**config.mk**
```make
export PLATFORM = ihp-sg13g2
export DESIGN_NAME = seg_scan4_flat
export DESIGN_NICKNAME = d
export VERILOG_FILES = /design/src/rtl/seg_scan4_pkg.sv /design/src/rtl/seg_scan4_if.sv /design/src/rtl/seg_scan4_prescaler.sv /design/src/rtl/seg_scan4.sv /design/src/flat_wrapper.sv
export SDC_FILE = /design/constraint.sdc
export NUM_CORES = 1
export LEC_CHECK = 0
export BUFFER_PORTS_ARGS = -buffer_cell sg13g2_buf_2
export CAP_MARGIN = 10
export CELL_PAD_IN_SITES_DETAIL_PLACEMENT = 0
export CELL_PAD_IN_SITES_GLOBAL_PLACEMENT = 2
export CORE_UTILIZATION = 41
export CTS_CLUSTER_SIZE = 7
export DETAILED_ROUTE_END_ITERATION = 16
export PLACE_DENSITY = 0.85
export SLEW_MARGIN = 20
export SYNTH_ARGS = -nofsm -noshare
export SYNTH_HDL_FRONTEND = slang
export SYNTH_SLANG_ARGS = --single-unit
```
**constraint.sdc**
```tcl
create_clock -name clk -period 1.5 [get_ports clk]
set_input_delay 0 -clock clk [delete_from_list [all_inputs] [get_ports clk]]
set_output_delay 0 -clock clk [all_outputs]
set_load 0.05 [all_outputs]
```
**src/rtl/seg_scan4_pkg.sv**
```systemverilog
// Shared definitions for the multiplexed 7-segment display blocks:
// digit count, anode-off pattern, nibble select and leading-zero blanking.
package seg_pkg;

   localparam int              NDIG   = 4;
   localparam logic [NDIG-1:0] AN_OFF = 4'b1111;

   typedef logic [1:0] idx_t;

   function automatic logic [3:0] nib_sel(input logic [15:0] d, input idx_t i);
      return d[{i, 2'b00} +: 4];
   endfunction

   // Bit i set when digit i is a leading zero; digit 0 always stays lit
   function automatic logic [3:0] lz_mask(input logic [15:0] d);
      logic [3:0] m;
      m[3] = (d[15:12] == 4'h0);
      m[2] = m[3] & (d[11:8] == 4'h0);
      m[1] = m[2] & (d[7:4] == 4'h0);
      m[0] = 1'b0;
      return m;
   endfunction

endpackage

```
**src/rtl/seg_scan4_if.sv**
```systemverilog
// Host-side load port and display-side drive signals of the 4-digit scanner.
interface seg_scan4_if;

   logic        load;
   logic [15:0] value;
   logic [3:0]  dp_in;
   logic        blank_lz;
   logic [3:0]  x;
   logic [3:0]  an;
   logic        dp;
   logic        pending;

   modport master (output load, value, dp_in, blank_lz,
                   input  x, an, dp, pending);
   modport slave  (input  load, value, dp_in, blank_lz,
                   output x, an, dp, pending);

endinterface

```
**src/rtl/seg_scan4_prescaler.sv**
```systemverilog
// Dwell prescaler: counts 0..DIV-1 and flags the wrap cycle.
module seg_prescaler #(
   parameter int DIV   = 50000,
   parameter int CNT_W = 16
) (
   input  logic             clk,
   input  logic             rst_n,
   output logic [CNT_W-1:0] cnt,
   output logic             tick
);

   localparam logic [CNT_W-1:0] LAST = CNT_W'(DIV - 1);

   logic [CNT_W-1:0] cnt_q, cnt_d;

   always_comb begin
      tick  = (cnt_q == LAST);
      cnt_d = tick ? '0 : cnt_q + CNT_W'(1);
   end

   always_ff @(posedge clk or negedge rst_n) begin
      if (!rst_n) cnt_q <= '0;
      else        cnt_q <= cnt_d;
   end

   assign cnt = cnt_q;

endmodule

```
**src/rtl/seg_scan4.sv**
```systemverilog
// 4-digit common-anode scanner: frame-synchronous value updates, optional
// leading-zero blanking and an all-anodes-off guard at the start of each dwell.
module seg_scan4
   import seg_pkg::*;
#(
   parameter int DIV   = 50000,
   parameter int GUARD = 16,
   parameter int CNT_W = 16
) (
   input  logic        clk,
   input  logic        rst_n,
   seg_scan4_if.slave  bus
);

   localparam logic [CNT_W-1:0] GUARD_C = CNT_W'(GUARD);

   logic [CNT_W-1:0] cnt;
   logic             tick, frame;

   idx_t        idx_q,       idx_d;
   logic [15:0] disp_q,      disp_d;
   logic [3:0]  disp_dp_q,   disp_dp_d;
   logic [15:0] shadow_q,    shadow_d;
   logic [3:0]  shadow_dp_q, shadow_dp_d;
   logic        pending_q,   pending_d;
   logic        blank_q,     blank_d;

   logic [3:0]  lz;
   logic        lit;

   seg_prescaler #(.DIV(DIV), .CNT_W(CNT_W)) u_pre (
      .clk   (clk),
      .rst_n (rst_n),
      .cnt   (cnt),
      .tick  (tick)
   );

   assign frame = tick & (idx_q == 2'd3);

   always_comb begin
      idx_d       = tick ? idx_q + 2'd1 : idx_q;
      disp_d      = disp_q;
      disp_dp_d   = disp_dp_q;
      shadow_d    = shadow_q;
      shadow_dp_d = shadow_dp_q;
      pending_d   = pending_q;
      blank_d     = bus.blank_lz;
      // A load on the boundary edge beats any older shadow
      if (frame && bus.load) begin
         disp_d      = bus.value;
         disp_dp_d   = bus.dp_in;
         shadow_d    = bus.value;
         shadow_dp_d = bus.dp_in;
         pending_d   = 1'b0;
      end else if (frame && pending_q) begin
         disp_d      = shadow_q;
         disp_dp_d   = shadow_dp_q;
         pending_d   = 1'b0;
      end else if (bus.load) begin
         shadow_d    = bus.value;
         shadow_dp_d = bus.dp_in;
         pending_d   = 1'b1;
      end
   end

   always_ff @(posedge clk or negedge rst_n) begin
      if (!rst_n) begin
         idx_q       <= '0;
         disp_q      <= '0;
         disp_dp_q   <= '0;
         shadow_q    <= '0;
         shadow_dp_q <= '0;
         pending_q   <= 1'b0;
         blank_q     <= 1'b0;
      end else begin
         idx_q       <= idx_d;
         disp_q      <= disp_d;
         disp_dp_q   <= disp_dp_d;
         shadow_q    <= shadow_d;
         shadow_dp_q <= shadow_dp_d;
         pending_q   <= pending_d;
         blank_q     <= blank_d;
      end
   end

   // Outputs depend on registers only, so nothing from the inputs glitches the display
   always_comb begin
      lz          = blank_q ? lz_mask(disp_q) : 4'b0000;
      lit         = (cnt >= GUARD_C) && !lz[idx_q];
      bus.x       = nib_sel(disp_q, idx_q);
      bus.an      = lit ? ~(4'b0001 << idx_q) : AN_OFF;
      bus.dp      = lit ? ~disp_dp_q[idx_q] : 1'b1;
      bus.pending = pending_q;
   end

endmodule

```
**src/flat_wrapper.sv**
```systemverilog
// flat-port wrapper written by rule: the top's interface ports become plain ports
module seg_scan4_flat import seg_pkg::*;
#(
   parameter int DIV   = 50000,
   parameter int GUARD = 16,
   parameter int CNT_W = 16
)
  (clk, rst_n, bus_load, bus_value, bus_dp_in, bus_blank_lz, bus_x, bus_an, bus_dp, bus_pending);
  seg_scan4_if bus_i ();
  input  logic clk;
  input  logic rst_n;
  input wire logic [$bits(bus_i.load)-1:0] bus_load;
  input wire logic [$bits(bus_i.value)-1:0] bus_value;
  input wire logic [$bits(bus_i.dp_in)-1:0] bus_dp_in;
  input wire logic [$bits(bus_i.blank_lz)-1:0] bus_blank_lz;
  output wire logic [$bits(bus_i.x)-1:0] bus_x;
  output wire logic [$bits(bus_i.an)-1:0] bus_an;
  output wire logic [$bits(bus_i.dp)-1:0] bus_dp;
  output wire logic [$bits(bus_i.pending)-1:0] bus_pending;
  assign bus_i.load = bus_load;
  assign bus_i.value = bus_value;
  assign bus_i.dp_in = bus_dp_in;
  assign bus_i.blank_lz = bus_blank_lz;
  assign bus_x = bus_i.x;
  assign bus_an = bus_i.an;
  assign bus_dp = bus_i.dp;
  assign bus_pending = bus_i.pending;
  seg_scan4 #(.DIV(DIV), .GUARD(GUARD), .CNT_W(CNT_W)) u_core (.clk(clk), .rst_n(rst_n), .bus(bus_i));
endmodule
```
Yosys cells after proc, flatten, opt, wreduce, memory -nomap -nowiden

Cells that the tools add are included.

Register bits after elaboration: 60
Input port bits: 24

Add/subtract/negate cells: 2
Magnitude comparators: 2
Equal/unequal tests: 3
Shift operators: 2
Mux-type cells: 21
Bitwise operators: 5
Reduce and logical (&&, ||, !) cells: 11

Operators by type and width:

| kind                    | number |
|---|---|
| $mux W16                | 6 |
| $mux W4                 | 7 |
| $add A16 B1 Y16 const B | 1 |
| $eq A16 B16 Y1 const B  | 1 |
| $ge A16 B5 Y1 const B   | 1 |
| $shiftx A16 B5 Y4       | 1 |
| $logic_not A4 Y1        | 3 |
| $mux W1                 | 6 |
| $bmux W1 S2             | 2 |
| $not A4 Y4              | 1 |
| $reduce_bool A2 Y1      | 2 |
| $shl A1 B2 Y4 const A   | 1 |
| $and A1 B1 Y1           | 3 |
| $logic_and A1 B1 Y1     | 3 |
| $lt A2 B3 Y1 const B    | 1 |
| $reduce_bool A3 Y1      | 1 |
| $add A2 B1 Y2 const B   | 1 |
| $eq A2 B2 Y1 const B    | 1 |
| $ne A2 B1 Y1 const B    | 1 |
| $reduce_and A2 Y1       | 1 |
| $logic_not A1 Y1        | 1 |
| $not A1 Y1              | 1 |

Logic depth before layout (Yosys ltp)

Gate-level depths: netlist (run 1).

Depth in word-level cells: 9
Depth in mapped cells: 8
Depth with buffers taken out: 5

Modules after synthesis

From an unflattened synthesis (run 1), not the netlist that was laid out.

Cell total of the unflattened synthesis: 259
Area, all modules: 5258.8 µm²

By module, submodules not included:

| module        | instances | cells each | area each (µm²) | seq. area each (µm²) |
|---|---|---|---|---|
| seg_scan4     | 1         | 191        | 3912.5          | 2155.5 |
| seg_prescaler | 1         | 68         | 1346.3          | 783.8 |

Least setup slack after synthesis (run 1)

No wires, ideal clock.

Path kind: register -> register
From: register u_core.u_pre.cnt_q[10] (netlist: u_core.u_pre.cnt[10])
To: register u_core.disp_q[4]
Arrival time: 1073 ps
Slack: 281 ps
Stages on the path, launching flop included: 8
Path buffers: 2
Cells stage by stage: dfrbpq_1 > nor4_1 > and2_1 > nand4_1 > buf_4 > buf_2 > o21ai_1 > a221oi_1

Longest elaborated chain between the ends: 4

Ends and longest elaborated chain:

| element                                        | RTL line                         | source |
|---|---|---|
| from (decl)                                    | seg_scan4_prescaler.sv:14        | `logic [CNT_W-1:0] cnt_q, cnt_d;` |
| from (signal assigned)                         | seg_scan4_prescaler.sv:23        | `else cnt_q <= cnt_d;` |
| $eq A16 B16 Y1 (*)                             | seg_scan4_prescaler.sv:17        | `tick = (cnt_q == LAST);` |
| $and A1 B1 Y1 (*)                              | seg_scan4.sv:38                  | `assign frame = tick & (idx_q == 2'd3);` |
| $logic_and A1 B1 Y1 (on tied branches)         | seg_scan4.sv:49, seg_scan4.sv:55 |  |
| $mux W16 or $reduce_bool A2 Y1 (tied branches) | --                               |  |
| to (signal assigned)                           | seg_scan4.sv:77                  | `disp_q <= disp_d;` |
| to (decl)                                      | seg_scan4.sv:21                  | `logic [15:0] disp_q, disp_d;` |

Every way passes the cells marked *; elsewhere a longest branch is shown, timed or not.
A chain may end at the register's enable or synchronous reset.

Final worst setup path (run 1)

From: register u_core.u_pre.cnt_q[10] (netlist: u_core.u_pre.cnt[10])
To: register u_core.disp_q[8]

Same word-level chain as after synthesis.

==> flow_summary.ini, run 1 <==
[outcome]
status = finished with violations
violations = max-fanout violations

[floorplan]
coreArea_um2 = 12500
die_h_um = 150
die_x_um = 150
fp-row-count = 29
dieArea_um2 = 22400
io_pins = 34
initial_utilization = 0.430
taps = 0

[sta]
fmax_ghz = 0.718
post-route-min-period_ns = 1.39
period_share = 0.929
drv_fanout = 1
setup_violations = 0
fin_ws_ns = 0.107
tightest_slew_ns = 0.245
final_hold_viol_count = 0
drv_slew = 0
finClkSkew_ns = 0.00664
relSlewSlack = 0.902
fin_tns_setup_ns = 0
rsz0062_at_grt = no

[clock_tree]
cts_setup_buffers = 0
clockBufferDepth = 2
cts_num_sinks = 60
numCtsBuffers = 17
cts_tree = built
root_buffer = buf_4
clkTransAtPathRegs_ns = 0.03
clk_latency_ns = 0.34
htreeDepth = 4

[finish]
num-nets-final = 390
drive_above_1_share = 0.215
diodes = 0
syn2layout_area_growth_pct = 21.9
final_common_cell = dfrbpq_1
layout_common_cells = dfrbpq_1, buf_2, buf_1

[routing]
ant_nets = 0
drc = 0
via_per_inst = 6.21
wl_metal2_mm = 5.05
metal4_length_um = 153
avgRoutedWirePerCell_um = 27.1
metal3_length_mm = 4.76
routed_wl_mm = 9.96
via_count = 2285
drtIter0Drc = 161
drtPass1Iterations = 4

[synthesis]
syn_inst = 274
syn_nets = 298
yosysTopAreaCellShare = 0.545
yosys-top-cells-area = dfrbpq_1, mux2_1, a221oi_1
synthDistinctLibCells = 33
ys_warn_count = 1
ys.flop_type = dfrbpq_1
avgSynthCellArea_um2 = 19.7
synth_area_leader_cell = dfrbpq_1
synthesis.area_um2 = 5390
ys_seq_area_frac = 0.545
ys_ff_latch = 60

[power_and_ir_drop]
power_w = 0.00377
power.leakage_nw = 419
power.density_nw_per_um2 = 574
irDropWorstVdd_mv = 7.58

[worst_hold_path]
worstHoldStart = bus_blank_lz
hold_path.class = in -> reg

[setup_path]
worstPathArrival_ns = 1.59
critPathLaunchType = flop
crit_required_ns = 1.70
reg2reg_from = u_core.u_pre.cnt[10]
cp-startpoint = u_core.u_pre.cnt[10]
critPathMaxFanout = 8
critPathKind = reg -> reg
cp-end-kind = flop

[placed_design]
dp_hpwl_mm = 7.20
dp_slack_ns = 0.0253
gp_congestion = 0.456
io_buffers = 33

[global_routing]
grt_max_degree = 17
grt_pass1_vias = 2473
grtUsageTotal = 0.0660
grt_pass1_wl_mm = 16.0
grt-ovfl-total = 0
grt_antenna_before_repair = 0

[job]
cap_viol_max_count = 0
[power breakdown]
part           switching (W)  internal (W)
logic              0.0000963      0.000119
registers          0.0000502       0.00223
clock network       0.000468      0.000811
[cell families after synthesis]
kind of cell / after synthesis / share of synthesized area
flip-flops: 60 / 0.545
AND/OR/NAND/NOR: 98 / 0.171
XOR/XNOR: 16 / 0.0431
buffers and inverters: 35 / 0.0519
AO/OA/AOI/OAI: 39 / 0.0828
multiplexers: 26 / 0.106
[worst paths after layout]
kind	end	slack (ns)	cells past startpoint
min reg2reg	u_core.u_pre.cnt[13]	0.29	1
min	u_core.blank_q	0.14	2
min in group asynchronous	u_core.shadow_dp_q[1]	0.22	2
max	u_core.disp_q[8]	0.11	7
max reg2reg	u_core.disp_q[8]	0.11	7
max in group asynchronous	u_core.u_pre.cnt[10]	0.74	4
[registers in the layout, indices dropped and copies added, names as in the netlist]
signal / flops
u_core.u_pre.cnt: 16
u_core.shadow_q: 16
u_core.idx_q: 2
u_core.shadow_dp_q: 4
u_core.blank_q: 1
u_core.bus.pending: 1
u_core.disp_q: 16
u_core.disp_dp_q: 4
[cell usage after synthesis, types with 2 or more instances]
master / instances
a21oi_1: 2
a221oi_1: 17
and2_1: 3
buf_1: 6
buf_4: 3
buf_8: 2
dfrbpq_1: 60
inv_1: 21
mux2_1: 21
mux4_1: 5
nand2_1: 12
nand3_1: 7
nand3b_1: 3
nand4_1: 6
nor2_1: 21
nor2_2: 8
nor2b_1: 4
nor3_1: 7
nor4_1: 4
o21ai_1: 20
or2_1: 8
or2_2: 9
xnor2_1: 11
xor2_1: 5
[critical path: stages (launching register included)]
cell and delay (ns):
dfrbpq_1 0.25, nor4_2 0.20, and2_2 0.17, nand4_1 0.16, buf_1 0.13, buf_2 0.13, o21ai_1 0.12, a221oi_1 0.10
[final cells by class]
type | instances | area [um2]
clock buffers | 17 | 392
clock inverters | 4 | 21.8
fillers | 676 | 5950
inverters | 22 | 122
multi-input cells | 179 | 2200
flip-flops and latches | 60 | 2940
repair buffers | 86 | 898
[what timing repair did]
item,4_1_cts,5_1_grt
gates resized for setup,1,6
setup endpoints to repair,1,15
hold endpoints to repair,43,0
hold buffers,23,0
[through the flow]
step / cell area [um2] / hold WS [ns] / utilization / instances
after CTS: 6550 / 0.122 / 0.523 / 368
after detailed placement: 5750 / 0.0985 / 0.459 / 324
after floorplan: 5390 / 0.0322 / - / 274
after global routing: 6570 / 0.104 / 0.525 / 368
after global placement: 5750 / 0.0925 / 0.459 / 324
final: 6570 / 0.137 / 0.525 / 368
[layer usage]
metal | part of all wire | GRT usage | up-vias
Metal1 | - | - | 1199
Metal2 | 0.51 | 0.160 | 1053
Metal3 | 0.48 | 0.109 | 33
Metal4 | 0.015 | 0.000411 | 0
Metal5 | 0 | 0 | -
No activity file was read; power rests on OpenSTA's default activity.
==> run 2: changes to the inputs <==
==> constraint.sdc (replaced) <==
create_clock -name clk -period 1.5 [get_ports clk]
set_input_delay 0 -clock clk [delete_from_list [all_inputs] [get_ports clk]]
set_output_delay 0 -clock clk [all_outputs]
set_load 0.005 [all_outputs]
==> flow_summary.ini, run 2 (same netlist as run 1, synthesis figures left out) <==
[setup_path]
cp-endpoint = u_core.disp_q[8]
critPathKind = reg -> reg
crit_required_ns = 1.70
r2r_end = u_core.disp_q[8]
worstPathArrival_ns = 1.60
cp-startpoint = u_core.u_pre.cnt[10]
reg2reg_slack_ns = 0.10
critPathLaunchType = flop
reg2reg_from = u_core.u_pre.cnt[10]
reg2regPathDepth = 7
critPathMaxFanout = 8
cp-end-kind = flop

[finish]
num-nets-final = 390
layout_common_cells = dfrbpq_1, buf_2, buf_1
fin_cells = 368
final_common_cell = dfrbpq_1
syn2layout_area_growth_pct = 21.8
multi_input_area_um2 = 2190
fin_util = 0.524
nFillCells = 679
diodes = 0
drive_above_1_share = 0.207
regArea_um2 = 2940

[sta]
drv_slew = 0
fmax_ghz = 0.716
post-route-min-period_ns = 1.40
drv_fanout = 1
tightest_slew_ns = 0.245
period_share = 0.931
relSlewSlack = 0.902
setup_violations = 0
final_hold_viol_count = 0
finClkSkew_ns = 0.00715
fin_tns_setup_ns = 0
rsz0062_at_grt = no

[power_and_ir_drop]
power.leakage_nw = 419
irDropWorstVdd_mv = 7.57
power.density_nw_per_um2 = 572

[routing]
avgRoutedWirePerCell_um = 27.1
drtPass1Iterations = 4
drc = 0
metal4_length_um = 135
drtIter0Drc = 169
metal3_length_mm = 4.79
wl_metal2_mm = 5.03
routed_wl_mm = 9.96
ant_nets = 0
via_per_inst = 6.26
via_count = 2305

[global_routing]
grt_pass1_vias = 2473
grt-ovfl-total = 0
grt_antenna_before_repair = 0
grt_max_degree = 17
grt_pass1_wl_mm = 16.0
grtUsageTotal = 0.0660

[floorplan]
dieArea_um2 = 22400
initial_utilization = 0.430
coreArea_um2 = 12500
die_x_um = 150
die_h_um = 150
io_pins = 34
taps = 0
fp-row-count = 29

[job]
cap_viol_max_count = 0

[outcome]
status = finished with violations
violations = max-fanout violations

[clock_tree]
clockBufferDepth = 2
clk_latency_ns = 0.34
numCtsBuffers = 17
cts_setup_buffers = 0
htreeDepth = 4
root_buffer = buf_4
cts_tree = built
cts_num_sinks = 60
clkTransAtPathRegs_ns = 0.03

[placed_design]
dp.cells = 324
gp_congestion = 0.456
io_buffers = 33
dp_hpwl_mm = 7.20

[worst_hold_path]
hold_path.class = in -> reg
==> run 2: final cells by class <==
class,instances,share of cell area
inverter,22,0.0185
clock inverter,4,0.00332
sequential,60,0.448
multi-input combinational,179,0.334
timing repair buffer,86,0.137
clock buffer,17,0.0597
==> run 2: layer usage <==
| metal | GRT usage | vias up | part of all wire |
|---|---|---|---|
| Metal5 | 0 | - | 0 |
| Metal4 | 0.000411 | 0 | 0.014 |
| Metal1 | - | 1199 | - |
| Metal2 | 0.160 | 1076 | 0.51 |
| Metal3 | 0.109 | 30 | 0.48 |
==> run 2: repair_timing <==
action / 4_1_cts / 5_1_grt
endpoints found under the hold margin: 43 / 0
pin swaps: 0 / 0
setup endpoints to repair: 1 / 15
hold buffers: 23 / 0
resized for setup: 1 / 3
==> run 2: through the flow <==
step / hold WS (ns) / instance area [um2] / setup slack, ns / total power [W]
floorplan: 0.0322 / 5390 / 0.293 / 0.00236
CTS: 0.122 / 6550 / 0.0647 / 0.00378
detailed placement: 0.0985 / 5750 / 0.0253 / 0.00245
finish: 0.136 / 6560 / 0.104 / 0.00375
global placement: 0.0925 / 5750 / 0.0728 / 0.00245
global route: 0.104 / 6560 / 0.00191 / 0.00388
==> run 2: worst min path at each step <==
stage | from | end | depth (start not counted)
after floorplan | bus_blank_lz | u_core.blank_q | 0
after global placement | bus_blank_lz | u_core.blank_q | 1
after global routing | bus_blank_lz | u_core.blank_q | 2
final | bus_blank_lz | u_core.blank_q | 2
after CTS | bus_blank_lz | u_core.blank_q | 2
after detailed placement | bus_blank_lz | u_core.blank_q | 1
==> run 2: worst max-delay path, cell delays in order (launching register included) <==
cell and delay [ns]:
dfrbpq_1 0.25, nor4_2 0.20, and2_1 0.17, nand4_1 0.17, buf_1 0.13, buf_2 0.13, o21ai_1 0.12, a221oi_1 0.10
==> run 2: power by group <==
part	switching (W)	internal, W
combinational	0.0000790	0.000118
clock	0.000470	0.000811
sequential	0.0000502	0.00222
total	0.000599	0.00315
==> run 3: changes to the inputs <==
RECOVER_POWER = 50   (was not set)
==> flow_summary.ini, run 3 (same netlist as run 1, synthesis figures left out) <==
[outcome]
status = finished with violations
violations = max-fanout violations

[clock_tree]
numCtsBuffers = 17
cts_num_sinks = 60
cts_tree = built
clockBufferDepth = 2
root_buffer = buf_4
htreeDepth = 4
clk_latency_ns = 0.34
clkTransAtPathRegs_ns = 0.03

[global_routing]
grt-ovfl-total = 0
grt_pass1_vias = 2473
grtUsageTotal = 0.0660
grt_pass1_wl_mm = 16.0
grt_max_degree = 17
grt_antenna_before_repair = 0

[finish]
num-nets-final = 390
nFillCells = 680
layout_common_cells = dfrbpq_1, buf_2, buf_1
multi_input_area_um2 = 2190
final_common_cell = dfrbpq_1
fin_cells = 368
diodes = 0
drive_above_1_share = 0.196
fin_util = 0.523
syn2layout_area_growth_pct = 21.6
regArea_um2 = 2940

[sta]
period_share = 0.931
finClkSkew_ns = 0.00715
post-route-min-period_ns = 1.40
final_hold_viol_count = 0
drv_slew = 0
fmax_ghz = 0.716
drv_fanout = 1
fin_tns_setup_ns = 0
relSlewSlack = 0.902
tightest_slew_ns = 0.245
setup_violations = 0
rsz0062_at_grt = no

[power_and_ir_drop]
power.density_nw_per_um2 = 572
power.leakage_nw = 419
pwr-share-clk = 0.341
irDropWorstVdd_mv = 7.59
p_sw_w = 0.000598
power_w = 0.00375
switching_share = 0.159
seq_power_share = 0.606
internal_power_w = 0.00315
comb_power_share = 0.052

[floorplan]
initial_utilization = 0.430
fp-row-count = 29
coreArea_um2 = 12500
die_h_um = 150
die_x_um = 150
dieArea_um2 = 22400
taps = 0
io_pins = 34

[setup_path]
crit_required_ns = 1.70
critPathMaxFanout = 8
worstPathArrival_ns = 1.60
path_cells = nor4_2 -> and2_1 -> nand4_1 -> buf_1 -> buf_2 -> o21ai_1 -> a221oi_1
cp-end-kind = flop
critPathLaunchType = flop
cpPeakStageDelay_ns = 0.25
critPathKind = reg -> reg
crit_slowest_cell = dfrbpq_1

[routing]
drtIter0Drc = 175
drc = 0
avgRoutedWirePerCell_um = 27.1
drtPass1Iterations = 4
via_count = 2314
routed_wl_mm = 9.97
ant_nets = 0
via_per_inst = 6.29

[placed_design]
gp_congestion = 0.456
dp_hpwl_mm = 7.20
dp.cells = 324
io_buffers = 33

[job]
cap_viol_max_count = 0

[worst_hold_path]
hold_path.class = in -> reg
## run 3: cell types whose count changed in the layout (fill, tap and decap cells not counted)
cell   previous run  this run
buf_2            36        32
buf_1            27        31
## run 3: area by class of cell
class,instances,area share
Clock buffer,17,0.0598
Clock inverter,4,0.00332
Inverter,22,0.0185
Multi-Input combinational cell,179,0.334
Sequential cell,60,0.449
Timing Repair Buffer,86,0.136
## run 3: metrics by stage
step	area, um2	setup slack, ns	hold slack (ns)
finish	6550	0.104	0.134
detailed placement	5750	0.0253	0.0985
global placement	5750	0.0728	0.0925
CTS	6550	0.0647	0.122
floorplan	5390	0.293	0.0322
global route	6550	0.00191	0.107
## run 3: layer usage
metal,global-route usage,vias up,routed length [um]
Metal5,0,-,0
Metal4,0.000411,0,151
Metal3,0.109,34,4790
Metal2,0.160,1081,5020
Metal1,-,1199,-
## run 3: final timing paths
path	depth (start not counted)	slack [ns]	endpoint	startpoint
worst max-delay path	7	0.10	u_core.disp_q[8]	u_core.u_pre.cnt[10]
worst min-delay path	2	0.13	u_core.blank_q	bus_blank_lz
worst max register to register	7	0.10	u_core.disp_q[8]	u_core.u_pre.cnt[10]
worst min register to register	1	0.29	u_core.u_pre.cnt[13]	u_core.u_pre.cnt[13]
max in group asynchronous	4	0.68	u_core.shadow_q[0]	rst_n
min in group asynchronous	2	0.25	u_core.shadow_dp_q[1]	rst_n
## run 3: worst max-delay path, delay by kind of cell, from the launching register on
kind,cells,cell delay (ns)
buffers and inverters,2,0.26
AND/OR/NAND/NOR,3,0.54
AO/OA/AOI/OAI,2,0.22
flip-flops,1,0.25
## run 3: power groups by stage
stage	sequential, W	clock [W]	combinational [W]
finish	0.00227	0.00128	0.000196
global route	0.00228	0.00138	0.000217
CTS	0.00227	0.00130	0.000200
detailed placement	0.00229	0	0.000161
global placement	0.00229	0	0.000158
floorplan	0.00227	0	0.0000860
## run 3: repair_timing
item                                    4_1_cts  5_1_grt
endpoints found under the setup margin        1       15
setup buffers                                 0        0
hold endpoints to repair                     43        0
resized for setup                             1        3
cloned                                        0        0
hold buffers                                 23        0
